--- src/rtl/sram_ctrl_pkg.sv ---
// sram_ctrl_pkg: shared types and SRAM geometry for the word controller
package sram_ctrl_pkg;
    localparam int SRAM_AW = 10;
    localparam int SRAM_DW = 8;
    typedef enum logic [2:0] {IDLE, CPU_ACC, TAIL, RESP, LD_WR} state_t;
    typedef enum logic {GNT_CPU, GNT_LD} grant_t;
endpackage

--- src/rtl/sram_rr_arb.sv ---
// sram_rr_arb: two-requester round-robin arbiter, loader counts as last winner after reset
module sram_rr_arb
    import sram_ctrl_pkg::*;
(
    input  logic clk,
    input  logic rst,
    input  logic en,
    input  logic req_cpu,
    input  logic req_ld,
    output logic gnt_cpu,
    output logic gnt_ld
);
    grant_t last;
    assign gnt_cpu = en && req_cpu && (!req_ld || last == GNT_LD);
    assign gnt_ld  = en && req_ld && !gnt_cpu;
    // remember the most recent winner so a tie goes to the other side
    always_ff @(posedge clk or posedge rst)
        if (rst) last <= GNT_LD;
        else if (gnt_cpu) last <= GNT_CPU;
        else if (gnt_ld) last <= GNT_LD;
endmodule

--- src/rtl/sram_word_ctrl.sv ---
// sram_word_ctrl: 32-bit picorv32 port and byte loader sharing one 8x1024 OpenRAM
module sram_word_ctrl
    import sram_ctrl_pkg::*;
#(
    parameter logic [31:0] BASE_ADDR = 32'h0000_0000
) (
    input  logic               clk,
    input  logic               rst,
    input  logic               mem_valid,
    input  logic               mem_instr,
    input  logic [31:0]        mem_addr,
    input  logic [31:0]        mem_wdata,
    input  logic [3:0]         mem_wstrb,
    output logic               mem_ready,
    output logic [31:0]        mem_rdata,
    input  logic               ld_valid,
    input  logic [SRAM_AW-1:0] ld_addr,
    input  logic [SRAM_DW-1:0] ld_data,
    output logic               ld_ready,
    output logic               sram_csb,
    output logic               sram_web,
    output logic [SRAM_AW-1:0] sram_addr,
    output logic [SRAM_DW-1:0] sram_din,
    input  logic [SRAM_DW-1:0] sram_dout,
    output logic               busy,
    output logic               err
);
    state_t      state, nxt;
    logic [1:0]  k, prev;
    logic [7:0]  word;
    logic [31:0] wdata, rdata;
    logic [3:0]  wstrb;
    logic        hit, hit_now, wr, gnt_cpu, gnt_ld, unused;
    assign hit_now = mem_addr[31:10] == BASE_ADDR[31:10];
    assign wr      = |wstrb;
    assign prev    = k - 2'd1;
    assign busy    = state != IDLE;
    assign unused  = ^{mem_instr, mem_addr[1:0]};
    sram_rr_arb u_arb (
        .clk    (clk),
        .rst    (rst),
        .en     (state == IDLE),
        .req_cpu(mem_valid),
        .req_ld (ld_valid),
        .gnt_cpu(gnt_cpu),
        .gnt_ld (gnt_ld)
    );
    // state register
    always_ff @(posedge clk or posedge rst)
        if (rst) state <= IDLE;
        else state <= nxt;
    // request latch, byte counter, read assembly and sticky range error
    always_ff @(posedge clk or posedge rst)
        if (rst) begin
            k     <= 2'd0;
            word  <= 8'd0;
            wdata <= 32'd0;
            wstrb <= 4'd0;
            hit   <= 1'b0;
            rdata <= 32'd0;
            err   <= 1'b0;
        end else begin
            k <= state == CPU_ACC ? k + 2'd1 : 2'd0;
            if (gnt_cpu) begin
                word  <= mem_addr[9:2];
                wdata <= mem_wdata;
                wstrb <= mem_wstrb;
                hit   <= hit_now;
                err   <= err | !hit_now;
            end
            if ((state == CPU_ACC && k != 2'd0) || state == TAIL) rdata[{prev, 3'b000} +: 8] <= sram_dout;
        end
    // next state and all port outputs, idle values first
    always_comb begin
        nxt       = state;
        mem_ready = 1'b0;
        mem_rdata = 32'd0;
        ld_ready  = 1'b0;
        sram_csb  = 1'b1;
        sram_web  = 1'b1;
        sram_addr = '0;
        sram_din  = '0;
        case (state)
            IDLE:    nxt = gnt_cpu ? (hit_now ? CPU_ACC : RESP) : gnt_ld ? LD_WR : IDLE;
            CPU_ACC: begin
                nxt       = k == 2'd3 ? TAIL : CPU_ACC;
                sram_addr = {word, k};
                sram_din  = wdata[{k, 3'b000} +: 8];
                sram_csb  = wr & !wstrb[k];
                sram_web  = wr ? !wstrb[k] : 1'b1;
            end
            TAIL:    nxt = RESP;
            RESP: begin
                nxt       = IDLE;
                mem_ready = 1'b1;
                mem_rdata = hit && !wr ? rdata : 32'd0;
            end
            LD_WR: begin
                nxt       = IDLE;
                ld_ready  = 1'b1;
                sram_csb  = 1'b0;
                sram_web  = 1'b0;
                sram_addr = ld_addr;
                sram_din  = ld_data;
            end
            default: nxt = IDLE;
        endcase
    end
endmodule

--- config.mk ---
export PLATFORM = ihp-sg13g2
export DESIGN_NAME = sram_word_ctrl
export DESIGN_NICKNAME = d
export VERILOG_FILES = /design/src/rtl/sram_ctrl_pkg.sv /design/src/rtl/sram_rr_arb.sv /design/src/rtl/sram_word_ctrl.sv
export SDC_FILE = /design/constraint.sdc
export NUM_CORES = 1
export LEC_CHECK = 0
export CAP_MARGIN = 10
export CORE_MARGIN = 20
export CORE_UTILIZATION = 25
export CTS_CLUSTER_SIZE = 7
export DETAILED_ROUTE_END_ITERATION = 6
export DONT_BUFFER_PORTS = 1
export MAX_ROUTING_LAYER = Metal4
export RECOVER_POWER = 100
export SLEW_MARGIN = 20
export SYNTH_ARGS = -nofsm -noshare
export SYNTH_HDL_FRONTEND = slang
export SYNTH_HIERARCHICAL = 1
export SYNTH_SLANG_ARGS = --single-unit
--- constraint.sdc ---
create_clock -name clk -period 1.7 [get_ports clk]
set_clock_uncertainty 0.05 [all_clocks]
set_input_delay 0.17 -clock clk [delete_from_list [all_inputs] [get_ports clk]]
set_output_delay 0.17 -clock clk [all_outputs]
set_load 0.02 [all_outputs]
==> results of run 1 <==
[cell type report]
| cell class | count | area, sq um | share of cell area |
|---|---|---|---|
| clock inverter | 12 | 65.3 | 0.00719 |
| multi-input combinational | 205 | 2800 | 0.309 |
| sequential | 84 | 4120 | 0.453 |
| inverter | 21 | 114 | 0.0126 |
| clock buffer | 17 | 749 | 0.0825 |
| timing repair buffer | 96 | 1240 | 0.136 |
[logic make-up (layout without fill, tap and decap cells)]
kind of cell	after synthesis	in the layout	synth area share
AND/OR/NAND/NOR	90	90	0.123
flip-flops	84	84	0.553
multiplexers	82	82	0.213
buffers and inverters	41	146	0.0670
AO/OA/AOI/OAI	33	33	0.0443
[through the flow]
stage	std cells	hold WS, ps	util
global route	435	26.9	0.317
floorplan	330	220	-
CTS	429	25.5	0.316
finish	435	20.8	0.317
global placement	345	236	0.256
detailed placement	345	247	0.256
[synth_stat cells (3+ instances only)]
cell type,n,area share
a21oi_1,7,0.0085
a22oi_1,14,0.020
and2_1,37,0.045
buf_1,4,0.0039
buf_16,3,0.018
buf_2,6,0.0073
buf_8,7,0.022
dfrbpq_1,84,0.55
inv_1,21,0.015
mux2_1,77,0.19
mux4_1,5,0.026
nand2_1,5,0.0049
nand2b_1,12,0.015
nand2b_2,3,0.0058
nand3_1,4,0.0049
nor2_1,5,0.0049
nor2b_2,3,0.0051
nor4_2,5,0.015
o21ai_1,11,0.013
or2_1,6,0.0073
[final timing paths]
kind / cells after the start / from / slack, ps / to
max: 4 / k[0]$_DFF_PP0_ / 110 / sram_din[0]
max in group asynchronous: 3 / rst / 1070 / word[7]$_DFFE_PP0P_
min: 2 / mem_addr[19] / 20 / err$_DFFE_PP0P_
min reg2reg: 1 / wdata[21]$_DFFE_PP0P_ / 260 / wdata[21]$_DFFE_PP0P_
min in group asynchronous: 2 / rst / 200 / wdata[18]$_DFFE_PP0P_
max reg2reg: 8 / state[1]$_DFF_PP0_ / 200 / word[5]$_DFFE_PP0P_
[power by group through the flow]
stage / logic (uW) / clock network, uW / registers, uW
6_report: 1980 / 2080 / 4320
5_1_grt: 2170 / 2200 / 4400
4_1_cts: 2000 / 2120 / 4330
3_5_place_dp: 1880 / 0 / 4350
3_3_place_gp: 1830 / 0 / 4320
2_1_floorplan: 1620 / 0 / 4200
[state kept, by name, indices dropped and copies added (netlist names)]
register    count
state           3
wstrb           4
k               2
u_arb/last      1
rdata          32
hit             1
word            8
err             1
wdata          32
[metal layers]
layer | routed length (microns) | part of all wire
Metal2 | 9360 | 0.54
Metal3 | 7510 | 0.44
Metal4 | 383 | 0.022
Metal5 | 0 | 0
[timing repair]
| item | in CTS | in global routing |
|---|---|---|
| setup endpoints to repair | 26 | 10 |
| pin swaps | 1 | 2 |
| gates resized for setup | 2 | 2 |
| hold buffers | 55 | 0 |
| setup buffers | 0 | 6 |
| hold endpoints to repair | 78 | 0 |
[worst max-delay path: cells and delay by family, from the launching register on]
family                 cells  cell delay (ps)
buffers and inverters      2              400
muxes                      1              300
DFF                        1              290
AOI/OAI and AO/OA          1              100
==> flow_summary.json, run 1 <==
{
  "cp-start-kind": "register",
  "htreeDepth": 4,
  "grtUsagemetal4": 0.00227,
  "leakage_uw": 1.30,
  "setup-violations-final": 0,
  "internal_power_uw": 6480,
  "period_needed_ps": 1590,
  "cts_root_buf": "buf_8",
  "layout.cells.most_common": "dfrbpq_1",
  "first_iter_violations": 140,
  "routed_wl_microns": 17300,
  "path_max_fanout": 7,
  "rsz0062_at_grt": "true",
  "antenna_cells": 0,
  "drtPass1Iterations": 4,
  "avgSynthCellArea_sq_um": 22.6,
  "post_drt_via_cell_ratio": 6.44,
  "hold_viol": 0,
  "dieArea_sq_um": 45200,
  "port_buffers": 0,
  "total_power_uw": 8380,
  "cts_buffers": 17,
  "chipHeight_microns": 213,
  "initial_utilization": 0.260,
  "area.growth.synth_to_final_pct": 22.0,
  "use_metal2": 0.131,
  "row_count": 44,
  "fin_crit_sh": 0.938,
  "drcViolationCount": 0,
  "pin_count": 155,
  "critical-path-max-stage-delay_ps": 300,
  "ant_nets": 0,
  "fill_cells": 1813,
  "clkTransAtPathRegs_ps": 30,
  "drv_fanout": 1,
  "combPwrFrac": 0.236,
  "synthFlopType": "dfrbpq_1",
  "post_drt_wl_per_cell_microns": 39.7,
  "grt.metal3_usage": 0.0792,
  "status": "complete, but fails checks",
  "grt_pass1_wl_microns": 25000,
  "syn_nets": 429,
  "fin_ws_ps": 106,
  "yosys_register_bits": 84,
  "die_w_microns": 213,
  "dpl-instance-area_sq_um": 7340,
  "vias": 2803,
  "path_cells": "buf_1 > mux4_1 > a22oi_1 > inv_1",
  "synth_cells": 330,
  "core_sq_um": 28700,
  "p_clk_frac": 0.248,
  "grt_max_degree": 17,
  "pre_cts_ws_ps": 194,
  "drive_above_1_share": 0.0759,
  "fmax_mhz": 627,
  "clock_sinks": 84,
  "final_nets": 524,
  "clockBufferDepth": 2,
  "worst_setup_path_end_kind": "output pin",
  "p_switching_uw": 1900,
  "gp_congestion": 0.755,
  "grtUsageTotal": 0.0716,
  "layout_common_cells": "84 x dfrbpq_1, 77 x mux2_1, 55 x dlygate4sd3_1",
  "synth_cell_type_count": 29,
  "cp.required_ps": 1480,
  "switching_share": 0.227,
  "grt_pass1_vias": 3041,
  "worst_slew_pin_slew_ps": 604,
  "ys_warn_count": 4,
  "cts_tree": "done",
  "taps": 0,
  "critPathKind": "register to output pin",
  "cap_violations": 0,
  "antenna_found_initial": 0,
  "cellPowerDensity_nw_per_um2": 923,
  "slew_viol_final": 0,
  "pwr-share-seq": 0.516,
  "violations": "max-fanout violations",
  "syn_area_sq_um": 7450,
  "relSlewSlack": 0.759,
  "dp_hpwl_microns": 13600,
  "final_area_sq_um": 9080,
  "ir_worst_vdd_mv": 16.3,
  "hp-class": "input pin to register",
  "timing.setup.tns_ps": 0,
  "grt_overflow": 0,
  "insertion_delay_ps": 290,
  "critPathArrivalTime_ps": 1370,
  "seq_area_frac_synth": 0.553,
  "busiest_layer": "Metal2",
  "crit_slowest_cell": "mux4_1"
}
No activity file was read; power rests on OpenSTA's default activity.
==> run 2: changes to the inputs <==
--- a/config.mk
+++ b/config.mk
@@ -6,6 +6,7 @@
 export NUM_CORES = 1
 export LEC_CHECK = 0
 export CAP_MARGIN = 10
+export CORE_ASPECT_RATIO = 0.6
 export CORE_MARGIN = 20
 export CORE_UTILIZATION = 25
 export CTS_CLUSTER_SIZE = 7
==> run 2 against run 1 <==
Against the previous run:
- the flow still finishes with violations (max-fanout violations)
- global-route usage is 0.11 points higher
- flip-flop and latch count did not move
- design area increased by 0.24%
- sequential share of layout area down 0.11 points
- die area is 1.0% higher
- sequential power about the same
- largest power group unchanged
- highest routed layer unchanged
==> flow_summary.json, run 2 (synthesis results as in run 1) <==
{
  "hold_depth": 2,
  "post_drt_wl_per_cell_microns": 40.7,
  "drv_fanout": 1,
  "fin_cells": 438,
  "multi_input_area_sq_um": 2810,
  "drive_above_1_share": 0.0845,
  "timing.setup.tns_ps": 0,
  "ir_worst_vdd_mv": 6.76,
  "htreeDepth": 4,
  "drcViolationCount": 0,
  "insertion_delay_ps": 290,
  "critPathKind": "register to output pin",
  "final_nets": 527,
  "area.growth.synth_to_final_pct": 22.3,
  "routed_wl_microns": 17800,
  "grt_overflow": 0,
  "antenna_found_initial": 0,
  "worstRegToRegCells": 3,
  "cp.required_ps": 1480,
  "cts_buffers": 17,
  "relSlewSlack": 0.719,
  "clockBufferDepth": 2,
  "port_buffers": 0,
  "pin_count": 155,
  "hold_ws_ps": 13.8,
  "core_sq_um": 28600,
  "taps": 0,
  "clock_sinks": 84,
  "worst_slew_pin_slew_ps": 703,
  "layout.cells.most_common": "dfrbpq_1",
  "row_count": 34,
  "p_switching_uw": 1950,
  "pwr-share-seq": 0.514,
  "period_needed_ps": 1590,
  "hp-class": "input pin to register",
  "violations": "max-fanout violations",
  "status": "complete, but fails checks",
  "path_max_fanout": 8,
  "p_clk_frac": 0.247,
  "leakage_uw": 1.29,
  "dieArea_sq_um": 45600,
  "layout_common_cells": "84 x dfrbpq_1, 77 x mux2_1, 55 x dlygate4sd3_1",
  "cp-start-kind": "register",
  "metal3RoutedLength_microns": 7940,
  "combPwrFrac": 0.240,
  "top_layer": "Metal4",
  "grt_max_degree": 17,
  "gp_congestion": 0.758,
  "setup-violations-final": 0,
  "ant_nets": 0,
  "worst_setup_path_end_kind": "output pin",
  "drtPass1Iterations": 4,
  "cellPowerDensity_nw_per_um2": 926,
  "slew_viol_final": 0,
  "placedCellCount": 354,
  "fill_cells": 1802,
  "cap_violations": 0,
  "clkTransAtPathRegs_ps": 30,
  "metal4_length_microns": 206,
  "top_regs": "rdata (32), wdata (32), word (8)",
  "internal_power_uw": 6480,
  "switching_share": 0.231,
  "hold_viol": 0,
  "die_w_microns": 263,
  "chipHeight_microns": 174,
  "cts_tree": "done",
  "post_drt_via_cell_ratio": 6.33,
  "critPathArrivalTime_ps": 1370,
  "cts_root_buf": "buf_8",
  "dp_hpwl_microns": 14300,
  "grtUsageTotal": 0.0727,
  "vias": 2772,
  "postCtsSetupBuffers": 0,
  "fin_crit_sh": 0.934,
  "initial_utilization": 0.261,
  "grt_pass1_vias": 3157,
  "first_iter_violations": 96,
  "regArea_sq_um": 4120,
  "wirelength_metal2_microns": 9660,
  "antenna_cells": 0,
  "fmax_mhz": 630,
  "rsz0062_at_grt": "false",
  "grt_pass1_wl_microns": 26200
}
run 2: critical path, cell delays in order (launching register included):
cell	delay, ps
dfrbpq_1	210
nor4_2	200
and3_2	270
buf_8	110
buf_2	110
and2_1	180
run 2: area by class of cell:
| cell class | instances | share of cell area |
|---|---|---|
| Timing Repair Buffer | 99 | 0.137 |
| Clock buffer | 17 | 0.0823 |
| Inverter | 21 | 0.0126 |
| Clock inverter | 12 | 0.00717 |
| Sequential cell | 84 | 0.452 |
| Multi-Input combinational cell | 205 | 0.309 |
run 2: per-layer routing:
layer,vias to the layer above,track usage
Metal1,1427,-
Metal2,1315,0.130
Metal5,-,-
Metal4,0,0
Metal3,30,0.0848
run 2: per-stage QoR:
step                       util  setup slack, ps  power [uW]  cell area (sq um)
after floorplan               -              374        5830               7450
after global placement    0.261              255        6210               7440
after detailed placement  0.261              210        6270               7440
after CTS                 0.321             16.1        8490               9160
after global routing      0.319             10.2        8820               9100
final                     0.319              113        8430               9100
run 2: path summary, 6_finish.rpt:
kind | from | end | slack [ps]
max in group asynchronous | rst | rdata[30]$_DFFE_PP0P_ | 980
min in group asynchronous | rst | k[0]$_DFF_PP0_ | 90
max | wstrb[2]$_DFFE_PP0P_ | mem_rdata[5] | 110
max reg2reg | k[1]$_DFF_PP0_ | rdata[7]$_DFFE_PP0P_ | 140
min | mem_addr[19] | err$_DFFE_PP0P_ | 10
min reg2reg | rdata[26]$_DFFE_PP0P_ | rdata[26]$_DFFE_PP0P_ | 260
run 2: what timing repair did:
item | CTS | global route
endpoints found under the hold margin | 78 | 0
endpoints found under the setup margin | 8 | 21
hold buffers | 55 | 0
resized for setup | 1 | 6
run 2: power by group through the flow:
stage               sequential [uW]  clock, uW  combinational [uW]
finish                         4330       2080                2020
global route                   4420       2190                2200
CTS                            4340       2120                2030
detailed placement             4350          0                1920
global placement               4330          0                1870
floorplan                      4200          0                1620
==> run 3: changes to the inputs <==
--- a/config.mk
+++ b/config.mk
@@ -17,5 +17,4 @@
 export SLEW_MARGIN = 20
 export SYNTH_ARGS = -nofsm -noshare
 export SYNTH_HDL_FRONTEND = slang
-export SYNTH_HIERARCHICAL = 1
 export SYNTH_SLANG_ARGS = --single-unit
==> run 3 against run 2 <==
Against the previous run:
- the run still ends with max-fanout violations unresolved
- register-to-register slack better by 30 ps
- via count decreased by 3.1%
- core utilization decreased by 0.069 points
- hold slack better by 39 ps
- routed wire length fell by 2.1%
- clock power about the same
- largest power group unchanged
- highest routed layer unchanged
==> flow_summary.json, run 3 <==
{
  "routed_wl_microns": 17400,
  "dp_hpwl_microns": 14200,
  "p_clk_frac": 0.253,
  "layout_common_cells": "83 x dfrbpq_1, 76 x mux2_1, 54 x dlygate4sd3_1",
  "yosys_register_bits": 84,
  "grt_pass1_wl_microns": 25400,
  "antenna_found_initial": 0,
  "drcViolationCount": 0,
  "ir_worst_vdd_mv": 15.6,
  "synth_cells": 324,
  "top_regs": "rdata (32), wdata (32), word (8)",
  "period_needed_ps": 1570,
  "vias": 2687,
  "fin_ws_ps": 128,
  "slew_viol_final": 0,
  "ys_top_cells_by_count": "84 x dfrbpq_1, 76 x mux2_1, 34 x and2_1, 22 x inv_1, 15 x a22oi_1",
  "syn_area_sq_um": 7260,
  "r2r-start": "state[1]$_DFF_PP0_",
  "area.growth.synth_to_final_pct": 23.7,
  "switching_share": 0.232,
  "worst_slew_pin_slew_ps": 305,
  "yosysMostFrequentCell": "dfrbpq_1",
  "timing.setup.tns_ps": 0,
  "final_nets": 518,
  "violations": "max-fanout violations",
  "yosysTopAreaCell": "dfrbpq_1",
  "synthFlopType": "dfrbpq_1",
  "chipHeight_microns": 172,
  "grt_pass1_vias": 3090,
  "syn_nets": 423,
  "clkTransAtPathRegs_ps": 30,
  "synth_top_area_share": 0.567,
  "setup-violations-final": 0,
  "taps": 0,
  "port_buffers": 0,
  "regArea_sq_um": 4120,
  "pin_count": 155,
  "fmax_mhz": 636,
  "cellPowerDensity_nw_per_um2": 922,
  "drtPass1Iterations": 4,
  "synth-simple-area-share": 0.106,
  "first_iter_violations": 56,
  "muxShareOfSynthArea": 0.221,
  "cts_root_buf": "buf_8",
  "cp.required_ps": 1480,
  "cts_buffers": 17,
  "dieArea_sq_um": 44700,
  "synth_comb_area_leader": "multiplexers",
  "drive_above_1_share": 0.0699,
  "htreeDepth": 4,
  "ant_nets": 0,
  "fill_cells": 1801,
  "seq_area_frac_synth": 0.567,
  "internal_power_uw": 6360,
  "core_sq_um": 28300,
  "p_switching_uw": 1920,
  "hold_viol": 0,
  "hold_depth": 4,
  "total_power_uw": 8280,
  "fin_crit_sh": 0.925,
  "worstHoldStart": "mem_addr[20]",
  "critPathArrivalTime_ps": 1350,
  "grtUsageTotal": 0.0735,
  "grt_max_degree": 17,
  "pre_cts_ws_ps": 151,
  "synthTopCellsByArea": "dfrbpq_1 57%, mux2_1 19%, and2_1 4.2%",
  "critPathKind": "register to output pin",
  "gp_congestion": 0.768,
  "synth_compound_gate_area_share": 0.0466,
  "leakage_uw": 1.27,
  "layout.cells.most_common": "dfrbpq_1",
  "path_max_fanout": 8,
  "post_drt_wl_per_cell_microns": 40.7,
  "rsz0062_at_grt": "false",
  "grt_overflow": 0,
  "clockBufferDepth": 2,
  "antenna_cells": 0,
  "die_w_microns": 260,
  "final_core_util": 0.318,
  "placedCellCount": 345,
  "relSlewSlack": 0.878,
  "multi_input_area_sq_um": 2710,
  "cp-start-kind": "register",
  "insertion_delay_ps": 290,
  "drv_fanout": 1,
  "worstRegToRegCells": 5,
  "cts_tree": "done",
  "synth_cell_type_count": 28,
  "post_drt_via_cell_ratio": 6.26,
  "row_count": 34,
  "clock_sinks": 84,
  "synthXorXnorAreaFrac": 0,
  "status": "complete, but fails checks",
  "hp-class": "input pin to register",
  "initial_utilization": 0.257,
  "pwr-share-seq": 0.515,
  "startpoint": "k[0]$_DFF_PP0_",
  "fin_cells": 429,
  "cap_violations": 0,
  "avgSynthCellArea_sq_um": 22.4,
  "worst_setup_path_end_kind": "output pin",
  "combPwrFrac": 0.231,
  "ys_warn_count": 1
}
run 3: critical path: stages, from the launching register on:
cell and delay [ps]:
dfrbpq_1 270, buf_2 180, buf_4 170, mux4_1 260, a22oi_1 80, inv_1 110
run 3: power by group through the flow:
stage | combinational (uW) | sequential (uW) | clock (uW)
global route | 2090 | 4350 | 2210
floorplan | 1580 | 4150 | 0
global placement | 1800 | 4260 | 0
CTS | 1950 | 4280 | 2130
finish | 1920 | 4270 | 2100
detailed placement | 1850 | 4300 | 0
run 3: final cells by class:
type                       instances  share of cell area
clock inverter                    12             0.00727
sequential                        84               0.458
timing repair buffer              96               0.136
multi-input combinational        198               0.302
inverter                          22              0.0133
clock buffer                      17              0.0834
run 3: stage by stage:
step	hold slack, ps	area, sq um
after CTS	24.5	9010
after floorplan	214	7260
final	52.5	8990
after global placement	230	7300
after detailed placement	233	7300
after global routing	45.9	8990
run 3: metal layers:
metal | vias to the layer above | track usage | wire [microns]
Metal5 | - | - | 0
Metal4 | 0 | 0 | 160
Metal3 | 12 | 0.0918 | 8350
Metal2 | 1270 | 0.122 | 8930
Metal1 | 1405 | - | -
run 3: worst paths after layout:
check / end / slack (ps)
setup / recovery: sram_din[2] / 130
hold / removal: hit$_DFFE_PP0P_ / 50
setup reg to reg: wdata[9]$_DFFE_PP0P_ / 170
hold reg to reg: u_arb.last$_DFFE_PP1P_ / 250
max in group asynchronous: u_arb.last$_DFFE_PP1P_ / 930
min in group asynchronous: wdata[22]$_DFFE_PP0P_ / 120
run 3: cells by family (layout without fill, tap and decap cells):
family	count (synthesis)	in the layout
mux	82	82
buf+inv	42	147
compound gates	34	34
simple gates	82	82
flops	84	84
run 3: what timing repair did:
| action | CTS | global route |
|---|---|---|
| endpoints found under the setup margin | 34 | 22 |
| pin swaps | 0 | 3 |
| hold buffers | 54 | 0 |
| gates resized for setup | 4 | 4 |
| setup buffers | 0 | 1 |
| endpoints found under the hold margin | 78 | 0 |
